[config.mk]
export PLATFORM = asap7
export DESIGN_NAME = imem_cache_responder_flat
export DESIGN_NICKNAME = d
export VERILOG_FILES = /design/src/rtl/imem_cache_responder_if.sv /design/src/rtl/imem_cache_responder.sv /design/src/flat_wrapper.sv
export SDC_FILE = /design/constraint.sdc
export NUM_CORES = 1
export LEC_CHECK = 0
export BUFFER_PORTS_ARGS = -buffer_cell BUFx2_ASAP7_75t_R
export CORE_MARGIN = 3
export CORE_UTILIZATION = 51
export CORNER = BC
export DETAILED_ROUTE_END_ITERATION = 8
export GPL_ROUTABILITY_DRIVEN = 0
export MAX_ROUTING_LAYER = M5
export PLACE_DENSITY = 0.8
export SYNTH_ARGS = -nofsm -noshare
export SYNTH_HDL_FRONTEND = slang
export SYNTH_SLANG_ARGS = --single-unit
[constraint.sdc]
# times in ps, capacitances in fF
create_clock -name clk -period 438 [get_ports clk]
set_clock_uncertainty 20 [all_clocks]
set_input_delay 21.9 -clock clk [delete_from_list [all_inputs] [get_ports clk]]
set_output_delay 21.9 -clock clk [all_outputs]
set_load 1 [all_outputs]
[src/rtl/imem_cache_responder_if.sv]
// Instruction-fetch and line-fill handshake bundle for the instruction cache.
// The slave modport is the cache; the master modport is the environment that
// combines the fetch unit and the pmem arbiter.
interface imem_cache_responder_if;
   logic         imem_read;
   logic [15:0]  imem_address;
   logic [15:0]  imem_rdata;
   logic         imem_resp;
   logic         pmem_read;
   logic [15:0]  pmem_address;
   logic [127:0] pmem_rdata;
   logic         pmem_resp;

   modport slave (
      input  imem_read, imem_address, pmem_rdata, pmem_resp,
      output imem_rdata, imem_resp, pmem_read, pmem_address
   );

   modport master (
      output imem_read, imem_address, pmem_rdata, pmem_resp,
      input  imem_rdata, imem_resp, pmem_read, pmem_address
   );
endinterface

[src/rtl/imem_cache_responder.sv]
// Direct-mapped, read-only instruction cache. Hits answer in the same cycle;
// misses fetch one 128-bit line from pmem, install it, and re-look-up.
// Saturating hit/miss counters are exported for performance measurement.
module imem_cache_responder #(
   parameter int  INDEX_BITS = 3,
   localparam int TAG_BITS   = 12 - INDEX_BITS,
   localparam int LINES      = 1 << INDEX_BITS
) (
   input  logic                  clk,
   input  logic                  reset_n,
   imem_cache_responder_if.slave bus,
   output logic [15:0]           hit_count,
   output logic [15:0]           miss_count
);

   typedef enum logic {S_IDLE, S_FILL} state_t;

   state_t                state_q, state_d;
   logic [LINES-1:0]      valid_q;
   logic [TAG_BITS-1:0]   tag_q  [LINES];
   logic [127:0]          data_q [LINES];
   logic [15:0]           fill_addr_q, fill_addr_d;
   logic [15:0]           hit_count_q, hit_count_d;
   logic [15:0]           miss_count_q, miss_count_d;
   logic                  install;

   // Address fields of the live request and of the latched fill.
   logic [2:0]            req_offset;
   logic [INDEX_BITS-1:0] req_index, fill_index;
   logic [TAG_BITS-1:0]   req_tag, fill_tag;
   logic                  req_valid, hit;
   logic [127:0]          req_line;
   logic                  unused_addr_bit;

   assign req_offset      = bus.imem_address[3:1];
   assign req_index       = bus.imem_address[3+INDEX_BITS:4];
   assign req_tag         = bus.imem_address[15:4+INDEX_BITS];
   assign fill_index      = fill_addr_q[3+INDEX_BITS:4];
   assign fill_tag        = fill_addr_q[15:4+INDEX_BITS];
   assign unused_addr_bit = bus.imem_address[0];

   assign req_valid = valid_q[req_index];
   assign req_line  = data_q[req_index];
   // The valid bit masks the tag compare, so an uninstalled line never hits
   // even though its tag register holds garbage.
   assign hit       = bus.imem_read & req_valid & (tag_q[req_index] == req_tag);

   // Invalid lines read as zero so never-written storage cannot leak X.
   assign bus.imem_rdata   = req_valid ? req_line[{req_offset, 4'b0000} +: 16] : 16'h0000;
   assign bus.pmem_address = fill_addr_q;
   assign hit_count        = hit_count_q;
   assign miss_count       = miss_count_q;

   // Next-state, response and counter logic.
   always_comb begin
      // NOTE: every output of this block gets a default first so that no path
      // leaves a signal unassigned, which would otherwise infer a latch.
      state_d       = state_q;
      fill_addr_d   = fill_addr_q;
      hit_count_d   = hit_count_q;
      miss_count_d  = miss_count_q;
      install       = 1'b0;
      bus.imem_resp = 1'b0;
      bus.pmem_read = 1'b0;
      case (state_q)
         S_IDLE: begin
            if (hit) begin
               bus.imem_resp = 1'b1;
               if (hit_count_q != 16'hFFFF) hit_count_d = hit_count_q + 16'd1;
            end else if (bus.imem_read) begin
               fill_addr_d = {req_tag, req_index, 4'b0000};
               if (miss_count_q != 16'hFFFF) miss_count_d = miss_count_q + 16'd1;
               state_d = S_FILL;
            end
         end
         S_FILL: begin
            // The fill finishes regardless of what the fetch side does now.
            bus.pmem_read = 1'b1;
            if (bus.pmem_resp) begin
               install = 1'b1;
               state_d = S_IDLE;
            end
         end
         default: state_d = S_IDLE;
      endcase
   end

   // Control state, counters and valid bits; reset drops pmem_read at once.
   always_ff @(posedge clk or negedge reset_n) begin
      // NOTE: clocked state uses non-blocking assignments so every register
      // samples pre-edge values regardless of statement order.
      if (!reset_n) begin
         state_q      <= S_IDLE;
         fill_addr_q  <= 16'h0000;
         hit_count_q  <= 16'h0000;
         miss_count_q <= 16'h0000;
         valid_q      <= '0;
      end else begin
         state_q      <= state_d;
         fill_addr_q  <= fill_addr_d;
         hit_count_q  <= hit_count_d;
         miss_count_q <= miss_count_d;
         if (install) valid_q[fill_index] <= 1'b1;
      end
   end

   // Line storage: tag and data written on fill completion.
   // NOTE: tag/data arrays have no reset; the valid bits alone decide whether
   // a line is usable, and leaving the arrays unreset lets them map to RAM.
   always_ff @(posedge clk) begin
      if (install) begin
         tag_q[fill_index]  <= fill_tag;
         data_q[fill_index] <= bus.pmem_rdata;
      end
   end

endmodule

[src/flat_wrapper.sv]
// flat-port wrapper written by rule: the top's interface ports become plain ports
module imem_cache_responder_flat 
#(
   parameter int  INDEX_BITS = 3,
   localparam int TAG_BITS   = 12 - INDEX_BITS,
   localparam int LINES      = 1 << INDEX_BITS
)
  (clk, reset_n, hit_count, miss_count, bus_imem_read, bus_imem_address, bus_pmem_rdata, bus_pmem_resp, bus_imem_rdata, bus_imem_resp, bus_pmem_read, bus_pmem_address);
  imem_cache_responder_if bus_i ();
  input  logic clk;
  input  logic reset_n;
  output logic [15:0] hit_count;
  output logic [15:0] miss_count;
  input wire logic [$bits(bus_i.imem_read)-1:0] bus_imem_read;
  input wire logic [$bits(bus_i.imem_address)-1:0] bus_imem_address;
  input wire logic [$bits(bus_i.pmem_rdata)-1:0] bus_pmem_rdata;
  input wire logic [$bits(bus_i.pmem_resp)-1:0] bus_pmem_resp;
  output wire logic [$bits(bus_i.imem_rdata)-1:0] bus_imem_rdata;
  output wire logic [$bits(bus_i.imem_resp)-1:0] bus_imem_resp;
  output wire logic [$bits(bus_i.pmem_read)-1:0] bus_pmem_read;
  output wire logic [$bits(bus_i.pmem_address)-1:0] bus_pmem_address;
  assign bus_i.imem_read = bus_imem_read;
  assign bus_i.imem_address = bus_imem_address;
  assign bus_i.pmem_rdata = bus_pmem_rdata;
  assign bus_i.pmem_resp = bus_pmem_resp;
  assign bus_imem_rdata = bus_i.imem_rdata;
  assign bus_imem_resp = bus_i.imem_resp;
  assign bus_pmem_read = bus_i.pmem_read;
  assign bus_pmem_address = bus_i.pmem_address;
  imem_cache_responder #(.INDEX_BITS(INDEX_BITS)) u_core (.clk(clk), .reset_n(reset_n), .bus(bus_i), .hit_count(hit_count), .miss_count(miss_count));
endmodule
==> results of run 1 <==
## worst max-delay path: stages
cell	delay (ps)
BUFx2	11
BUFx8	22
BUFx3	44
BUFx6f	32
OA211x2	49
OR3x1	23
AO21x1	20
AO21x1	21
AND3x1	16
OA21x2	21
BUFx2	16
## power groups by stage
stage	Combinational (W)	Clock [W]	Sequential [W]
5_1_grt	0.00585	0.00322	0.00865
6_report	0.00562	0.00312	0.00857
4_1_cts	0.00554	0.00311	0.00857
3_3_place_gp	0.00491	0	0.00869
2_1_floorplan	0.00452	0	0.00862
3_5_place_dp	0.00497	0	0.00871
## registers in the layout, indices dropped and copies added (netlist names)
register and count:
u_core.valid_q 8, u_core.tag_q 72, u_core.bus.pmem_address 12, u_core.miss_count 16, u_core.data_q 1024, u_core.hit_count 16, u_core.state_q 1
## synthesized netlist by cell type
cell / n / area, µm²
AO21x1: 1172 / 103
DFFHQNx1: 1096 / 320
NAND2x1: 594 / 52.0
INVx1: 591 / 25.9
NOR2x1: 566 / 49.5
OA211x2: 545 / 63.6
BUFx2: 484 / 35.3
AND2x2: 393 / 34.4
OR3x1: 282 / 24.7
AND3x1: 223 / 19.5
OA21x2: 115 / 11.7
DFFASRHQNx1: 53 / 20.1
XNOR2x2: 21 / 3.37
OAI21x1: 17 / 1.98
OR4x1: 13 / 1.33
BUFx3: 9 / 0.787
AND4x1: 8 / 0.816
XNOR2x1: 7 / 1.22
OR2x2: 6 / 0.525
BUFx4f: 5 / 0.583
BUFx6f: 5 / 0.729
AOI21x1: 4 / 0.467
AND5x1: 3 / 0.350
NAND3x1: 3 / 0.481
OR5x1: 3 / 0.350
AO21x2: 2 / 0.204
AOI211x1: 2 / 0.350
BUFx12f: 2 / 0.525
INVx2: 2 / 0.117
AND2x4: 1 / 0.146
AND3x4: 1 / 0.204
AND4x2: 1 / 0.117
AND5x2: 1 / 0.292
AO211x2: 1 / 0.233
INVx3: 1 / 0.0729
OAI22x1: 1 / 0.146
TIEHIx1: 1 / 0.0437
TIELOx1: 1 / 0.0437
XOR2x2: 1 / 0.160
## path summary, 6_finish.rpt
check,slack (ps),to,startpoint,cells after the start
min in group asynchronous,20,u_core.bus.pmem_address[10],reset_n,8
min,6,u_core.data_q[6][18],bus_pmem_rdata[18],8
max in group asynchronous,311,u_core.valid_q[5],reset_n,9
max reg2reg,85,u_core.data_q[5][97],u_core.bus.pmem_address[6],7
max,20,bus_imem_rdata[8],bus_imem_address[4],11
min reg2reg,18,u_core.valid_q[2],u_core.valid_q[2],1
## metal layers
layer  vias to the layer above  part of all wire (%)  global-route usage, %
M4                         359                    15                   2.90
M7                           -                     0                      -
M6                           0                     0                      -
M1                       22800                     -                      -
M3                        4543                    48                   23.1
M2                       32200                    34                   26.5
M5                           0                   2.5                   1.80
## timing repair
| item | 4_1_cts | 5_1_grt |
|---|---|---|
| hold buffers | 1158 | 0 |
| gates resized for setup | 0 | 0 |
| endpoints found under the hold margin | 1141 | 0 |
## kinds of logic (layout without fill, tap and decap cells)
group / Yosys count / in the layout
simple gates: 2098 / 2098
xor+xnor: 29 / 29
compound gates: 1859 / 1859
flops: 1149 / 1149
other cells: 2 / 57
buf+inv: 1099 / 2197
## stage by stage
step	cells	utilization, %	setup WS [ps]
after floorplan	6291	-	112
after global placement	6483	51.9	67.9
after detailed placement	6483	51.9	64.3
after CTS	7747	59.4	61.3
after global routing	7747	59.4	26.6
final	7747	59.4	20.4
## cells in the final DEF, fill, tap and decap left out, drive strengths merged, types with 13 or more instances in the layout
| cell type | n |
|---|---|
| BUF | 1579 |
| AO21 | 1174 |
| DFFHQN | 1096 |
| INV | 612 |
| NAND2 | 594 |
| NOR2 | 566 |
| OA211 | 545 |
| AND2 | 394 |
| OR3 | 282 |
| AND3 | 224 |
| OA21 | 115 |
| DFFASRHQN | 53 |
| TIEHI | 53 |
| XNOR2 | 28 |
| OAI21 | 17 |
| OR4 | 13 |
## layout make-up
cell class / count / area, µm²
multi-input cells: 3986 / 371
fillers: 7147 / 611
inverters: 594 / 26.1
repair buffers: 1497 / 115
flip-flops and latches: 1149 / 340
clock inverters: 24 / 3.75
well taps: 358 / 10.4
clock buffers: 82 / 24.0
tie cells: 57 / 2.49
==> results.toml, run 1 <==
[synth]
syn_area_um2 = 774
yosys.area_share.simple_pct = 23.8
synth_xor_area_share_pct = 0.614
avgSynthCellArea_um2 = 0.124
seq_area_frac_synth_pct = 43.9
yosysUniqueCellTypes = 39
synthCells = 6236
synthAdderAreaFrac_pct = 0
yosysWarnings = 1
synth_comb_area_leader = "simple AND/OR/NAND/NOR gates"
ys_ff_latch = 1149
synth-compound-area-share_pct = 23.4

[pwr]
sequentialPowerShare_pct = 49.5
p_switching_w = 0.00496
total_power_w = 0.0173
p_comb_share_pct = 32.5
p_per_area_nw_per_um2 = 19400
power.share.switching_pct = 28.7
pwr-share-clk_pct = 18.0
irDropWorstVdd_mv = 6.92
total_leakage_power_nw = 561
power.internal_w = 0.0123

[final_layout]
diodes = 0
final_nets = 7490
drive_gt1_share_pct = 36.6
area_growth_syn_to_layout_pct = 15.3
final_area_um2 = 892

[clocking]
clockBufferDepth = 3
postCtsSetupBuffers = 0
root_buffer = "BUFx8"
clk_latency_ps = 91
cts_max_level = 2
cts_buffers = 57
tritoncts = "done"
cts.sinks = 1149
clk_pin_slew_ps = 19

[sta]
relSlewSlack_pct = 24.5
max_slew.worst_pin.slew_ps = 241
drv_slew = 0
post-route-min-period_ps = 418
fmax_ghz = 2.39
setup_violations = 0
hold_viol_final = 0
fin_crit_sh_pct = 95.3
rsz0062_at_grt = "false"
setup-tns-final_ps = 0
whs_ps = 5.86

[floorplanning]
die_x_um = 45.0
start_util_pct = 51.5
io_pins = 214
dieHeight_um = 45.0
core-area_um2 = 1500
rows = 143
die_area_um2 = 2020

[place]
placed_cell_area_um2 = 780
portBuffers = 208
dp_hpwl_mm = 11.5

[route]
vias_per_cell = 7.72
num_vias = 59800
ant_nets = 0
wl_per_cell_um = 2.53
wl_m4_mm = 2.95
firstDrtPassIters = 5
wl_m2_mm = 6.71
drtIter0Drc = 1579
drc = 0
wl_mm = 19.6
wl_m3_mm = 9.44

[critical_path]
critPathArrivalTime_ps = 376
path_class = "input port to output pin"
crit_fanout = 74
end_kind = "output pin"
crit_required_ps = 396
start_kind = "input port"

[grt]
grt_first_pass_wirelength_mm = 29.5
grt_util_all_layers_pct = 14.6
grt_overflow = 0
grt_max_degree = 102
grt_pass1_vias = 53900

[run_status]
status = "finished, final reports clean"

[worst_hold_path]
hp-class = "input port to register"

[run]
cap_violations = 0
Note: power is estimated with default switching activity, not from simulation.
==> inputs of run 2 (changes only) <==
Settings changed: CORE_UTILIZATION 51 to 25, PLACE_DENSITY 0.8 to 0.51.
==> results.toml, run 2 (synthesis gave the netlist of run 1 again) <==
[critical_path]
cp.depth = 13
end_kind = "output pin"
critPathSlowestCell = "OA211x2"
crit_required_ps = 396
critPathTopFamily = "buffers and inverters"
r2r_end = "u_core.bus.pmem_address[12]"
reg2reg_depth = 11
r2r_start = "u_core.tag_q[2][3]"
critPathArrivalTime_ps = 388
start_kind = "input port"
crit_chain = "BUFx2, BUFx2, BUFx2, BUFx6f, BUFx3, OA211x2, OR3x1, AO21x1, AO21x1, NAND3x1, INVx1, OA21x2, BUFx2"
cp_common_cell = "BUFx2"
cpPeakStageDelay_ps = 60
path_class = "input port to output pin"
path_buf_inv = 7
crit_fanout = 53
r2r_setup_slack_ps = 78

[clocking]
cts.sinks = 1149
tritoncts = "done"
root_buffer = "BUFx16f"
clk_latency_ps = 85
clockBufferDepth = 3
cts_buffers = 66
clk_pin_slew_ps = 14
cts_max_level = 3

[sta]
setup_violations = 0
fmax_ghz = 2.33
whs_ps = 15.4
layout_setup_ws_ps = 7.90
setup-tns-final_ps = 0
fin_crit_sh_pct = 98.2
rsz0062_at_grt = "false"
post-route-min-period_ps = 430
hold_viol_final = 0
relSlewSlack_pct = 37.4
max_slew.worst_pin.slew_ps = 200
drv_slew = 0

[final_layout]
regMostFlops = "u_core.data_q"
layout_common_cells = "1420 x BUFx2, 1172 x AO21x1, 1096 x DFFHQNx1"
area_growth_syn_to_layout_pct = 18.5
fillers = 14100
drive_gt1_share_pct = 37.4
largest_reg_flops = 1024
final_nets = 7578
reg_top3 = "u_core.data_q x1024, u_core.tag_q x72"
final_common_cell = "BUFx2"
diodes = 0

[pwr]
power.share.switching_pct = 27.6
pwr-share-clk_pct = 22.1
power.internal_w = 0.0132
p_switching_w = 0.00504
total_power_w = 0.0183
p_per_area_nw_per_um2 = 19900
p_comb_share_pct = 31.1
total_leakage_power_nw = 578
irDropWorstVdd_mv = 5.96
sequentialPowerShare_pct = 46.8

[floorplanning]
die_x_um = 61.7
core-area_um2 = 3080
start_util_pct = 25.2
rows = 205
io_pins = 214
die_area_um2 = 3800
dieHeight_um = 61.7

[place]
dp_hpwl_mm = 13.8
portBuffers = 208
place_ws_ps = 27.1

[run]
cap_violations = 0

[route]
wl_per_cell_um = 2.82
wl_mm = 22.9
ant_nets = 0
firstDrtPassIters = 4
drc = 0
drtIter0Drc = 1477
num_vias = 59700
vias_per_cell = 7.37

[worst_hold_path]
hp-class = "input port to register"
holdPathStages = 8
holdCritStartpoint = "bus_pmem_rdata[49]"
whs_endpoint = "u_core.data_q[4][49]"

[grt]
grt_pass1_vias = 53000
grt_overflow = 0
grt_max_degree = 71
grt_util_all_layers_pct = 8.99
grt_first_pass_wirelength_mm = 32.9

[run_status]
status = "finished, final reports clean"
[run 2: cell types whose count changed in the layout (fill, tap and decap cells not counted), sizes merged]
cell,previous run,this run
CKINVDC,6,7
BUF,1579,1673
[run 2: power by group through the flow]
stage / Sequential, W / Clock, W / Combinational, W
3_3_place_gp: 0.00870 / 0 / 0.00498
2_1_floorplan: 0.00862 / 0 / 0.00452
3_5_place_dp: 0.00871 / 0 / 0.00501
4_1_cts: 0.00857 / 0.00407 / 0.00565
6_report: 0.00856 / 0.00404 / 0.00568
5_1_grt: 0.00865 / 0.00419 / 0.00596
[run 2: cell type report]
| type | instances | area (µm²) | area share, % |
|---|---|---|---|
| clock buffers | 97 | 35.2 | 3.83 |
| clock inverters | 25 | 4.05 | 0.442 |
| inverters | 594 | 26.3 | 2.87 |
| multi-input cells | 3986 | 371 | 40.5 |
| flip-flops and latches | 1149 | 340 | 37.0 |
| well taps | 617 | 18.0 | 1.96 |
| tie cells | 57 | 2.49 | 0.272 |
| repair buffers | 1576 | 121 | 13.2 |
[run 2: worst reg2reg max path: stages (launching register included)]
cell and delay (ps):
DFFHQNx1 39, AND2x2 19, AO211x2 16, OA211x2 25
AO21x2 23, XOR2x2 27, AND5x1 35, AO21x2 53
BUFx3 46, OA21x2 20, BUFx2 12, BUFx2 12
[run 2: what timing repair did]
action,CTS,global route
setup buffers,0,0
resized for setup,0,5
hold buffers,1209,0
hold endpoints to repair,1163,0
setup endpoints to repair,0,10
[run 2: per-stage QoR]
step	utilization, %	instance area (µm²)	instances
after floorplan	-	777	6291
after global placement	25.7	790	6770
after detailed placement	25.7	790	6770
after CTS	29.8	917	8101
after global routing	29.8	918	8101
final	29.8	918	8101
[run 2: layer usage]
layer	vias to the layer above	global-route usage (%)	routed length [µm]
M1	23000	-	-
M2	33600	17.7	10200
M3	2860	13.3	10400
M4	219	1.78	1930
M5	0	0.770	346
M6	0	-	0
M7	-	-	0
[run 2: how the worst max path moves through the flow]
stage	to	start	slack (ps)
4_1_cts	bus_imem_rdata[14]	bus_imem_address[5]	22
3_5_place_dp	u_core.bus.pmem_address[11]	bus_imem_address[4]	27
6_report	bus_imem_rdata[14]	bus_imem_address[5]	8
5_1_grt	bus_imem_rdata[14]	bus_imem_address[5]	0.7
3_3_place_gp	u_core.bus.pmem_address[11]	bus_imem_address[4]	29
2_1_floorplan	u_core.miss_count[10]	u_core.miss_count[0]	112
==> inputs of run 3 (changes only) <==
--- a/config.mk
+++ b/config.mk
@@ -8,2 +8,3 @@
 export BUFFER_PORTS_ARGS = -buffer_cell BUFx2_ASAP7_75t_R
+export CAP_MARGIN = 20
 export CORE_MARGIN = 3
==> constraint.sdc (replaced) <==
# times in ps, capacitances in fF
create_clock -name clk -period 438 [get_ports clk]
set_clock_uncertainty 20 [all_clocks]
set_input_delay 43.8 -clock clk [delete_from_list [all_inputs] [get_ports clk]]
set_output_delay 43.8 -clock clk [all_outputs]
set_load 1 [all_outputs]
==> results.toml, run 3 (synthesis gave the netlist of run 1 again) <==
[run_status]
status = "finished, final reports clean"

[sta]
setup-tns-final_ps = 0
setup_violations = 0
rsz0062_at_grt = "false"
fmax_ghz = 2.30
max_slew.worst_pin.slew_ps = 241
layout_setup_ws_ps = 3.06
drv_slew = 0
fin_crit_sh_pct = 99.3
relSlewSlack_pct = 24.8
post-route-min-period_ps = 435
hold_viol_final = 0

[grt]
grt_overflow = 0
grt_max_degree = 75
grt_pass1_vias = 51200
grt_util_all_layers_pct = 8.78
grt_first_pass_wirelength_mm = 32.0

[critical_path]
crit_fanout = 36
start_kind = "input port"
end_kind = "output pin"
cpPeakStageDelay_ps = 34
critPathArrivalTime_ps = 371
path_class = "input port to output pin"
crit_chain = "BUFx2, BUFx8, BUFx6f, BUFx6f, OA211x2, OR3x1, AO21x1, AO21x1, NAND3x1, INVx1, OA21x2, BUFx2"
critPathSlowestCell = "OA211x2"
crit_required_ps = 374

[route]
firstDrtPassIters = 4
wl_mm = 22.4
wl_per_cell_um = 2.88
drtIter0Drc = 1411
wl_m4_mm = 1.98
wl_m3_mm = 10.1
wl_m2_mm = 9.94
ant_nets = 0
num_vias = 58100
vias_per_cell = 7.48
drc = 0

[clocking]
cts.sinks = 1149
postCtsSetupBuffers = 0
clk_latency_ps = 84
clk_pin_slew_ps = 14
clockBufferDepth = 3
tritoncts = "done"
cts_buffers = 66
root_buffer = "BUFx16f"
cts_max_level = 3

[floorplanning]
dieHeight_um = 61.7
io_pins = 214
die_area_um2 = 3800
core-area_um2 = 3080
rows = 205
die_x_um = 61.7
start_util_pct = 25.2

[run]
cap_violations = 0

[final_layout]
regMostFlops = "u_core.data_q"
final_common_cell = "AO21x1"
final_nets = 7241
layout_common_cells = "1172 x AO21x1, 1096 x DFFHQNx1, 1039 x BUFx2"
diodes = 0
largest_reg_flops = 1024
regArea_um2 = 340
final_util_pct = 29.1
area_growth_syn_to_layout_pct = 15.5
reg_top3 = "u_core.data_q x1024, u_core.tag_q x72"
multi_input_area_um2 = 371
fillers = 13900
drive_gt1_share_pct = 34.4

[pwr]
irDropWorstVdd_mv = 5.78
total_power_w = 0.0181
total_leakage_power_nw = 565
p_per_area_nw_per_um2 = 20200

[worst_hold_path]
hp-class = "input port to register"

[place]
dp_hpwl_mm = 14.1
portBuffers = 208
place_ws_ps = 8.06
-- run 3: repair_timing --
item                                    4_1_cts  5_1_grt
hold buffers                                828        0
endpoints found under the setup margin        0        3
gates resized for setup                       0        1
hold endpoints to repair                   1130        0
-- run 3: final cells by class --
class	count	share of cell area, %
Multi-Input combinational cell	3986	41.5
Inverter	594	2.92
Sequential cell	1149	38.0
Tie cell	57	0.279
Tap cell	617	2.01
Clock buffer	101	3.98
Timing Repair Buffer	1239	10.9
Clock inverter	19	0.401
-- run 3: path summary, 6_finish.rpt --
check                      slack [ps]                  from               endpoint  depth (start not counted)
hold reg to reg                    18     u_core.valid_q[2]      u_core.valid_q[2]                          1
setup reg to reg                   88  u_core.miss_count[0]  u_core.miss_count[13]                          9
min in group asynchronous          25               reset_n    u_core.hit_count[8]                          6
setup / recovery                    3   bus_imem_address[4]      bus_imem_rdata[5]                         12
hold / removal                     17    bus_pmem_rdata[56]   u_core.data_q[5][56]                          6
max in group asynchronous         319               reset_n      u_core.valid_q[1]                          6
-- run 3: metrics by stage --
step	area, µm²	cells	hold slack [ps]
6_report	895	7762	16.5
5_1_grt	895	7762	9.96
4_1_cts	895	7762	0.0582
3_5_place_dp	795	6814	17.2
3_3_place_gp	795	6814	16.7
2_1_floorplan	777	6291	6.90
-- run 3: routing by layer --
metal | share of wire [%] | GRT usage, %
M6 | 0 | -
M3 | 45 | 12.9
M5 | 1.6 | 0.818
M4 | 8.8 | 1.91
M2 | 44 | 17.2
M7 | 0 | -
-- run 3: power breakdown --
| part | internal, W | total [W] | switching, W |
|---|---|---|---|
| clock | 0.00245 | 0.00401 | 0.00156 |
| combinational | 0.00320 | 0.00549 | 0.00229 |
| sequential | 0.00744 | 0.00856 | 0.00112 |
| total | 0.0131 | 0.0181 | 0.00497 |
-- run 3: worst max-delay path, delay by kind of cell --
family	cells	cell delay (ps)
compound gates	4	102
buf+inv	6	123
simple gates	2	40
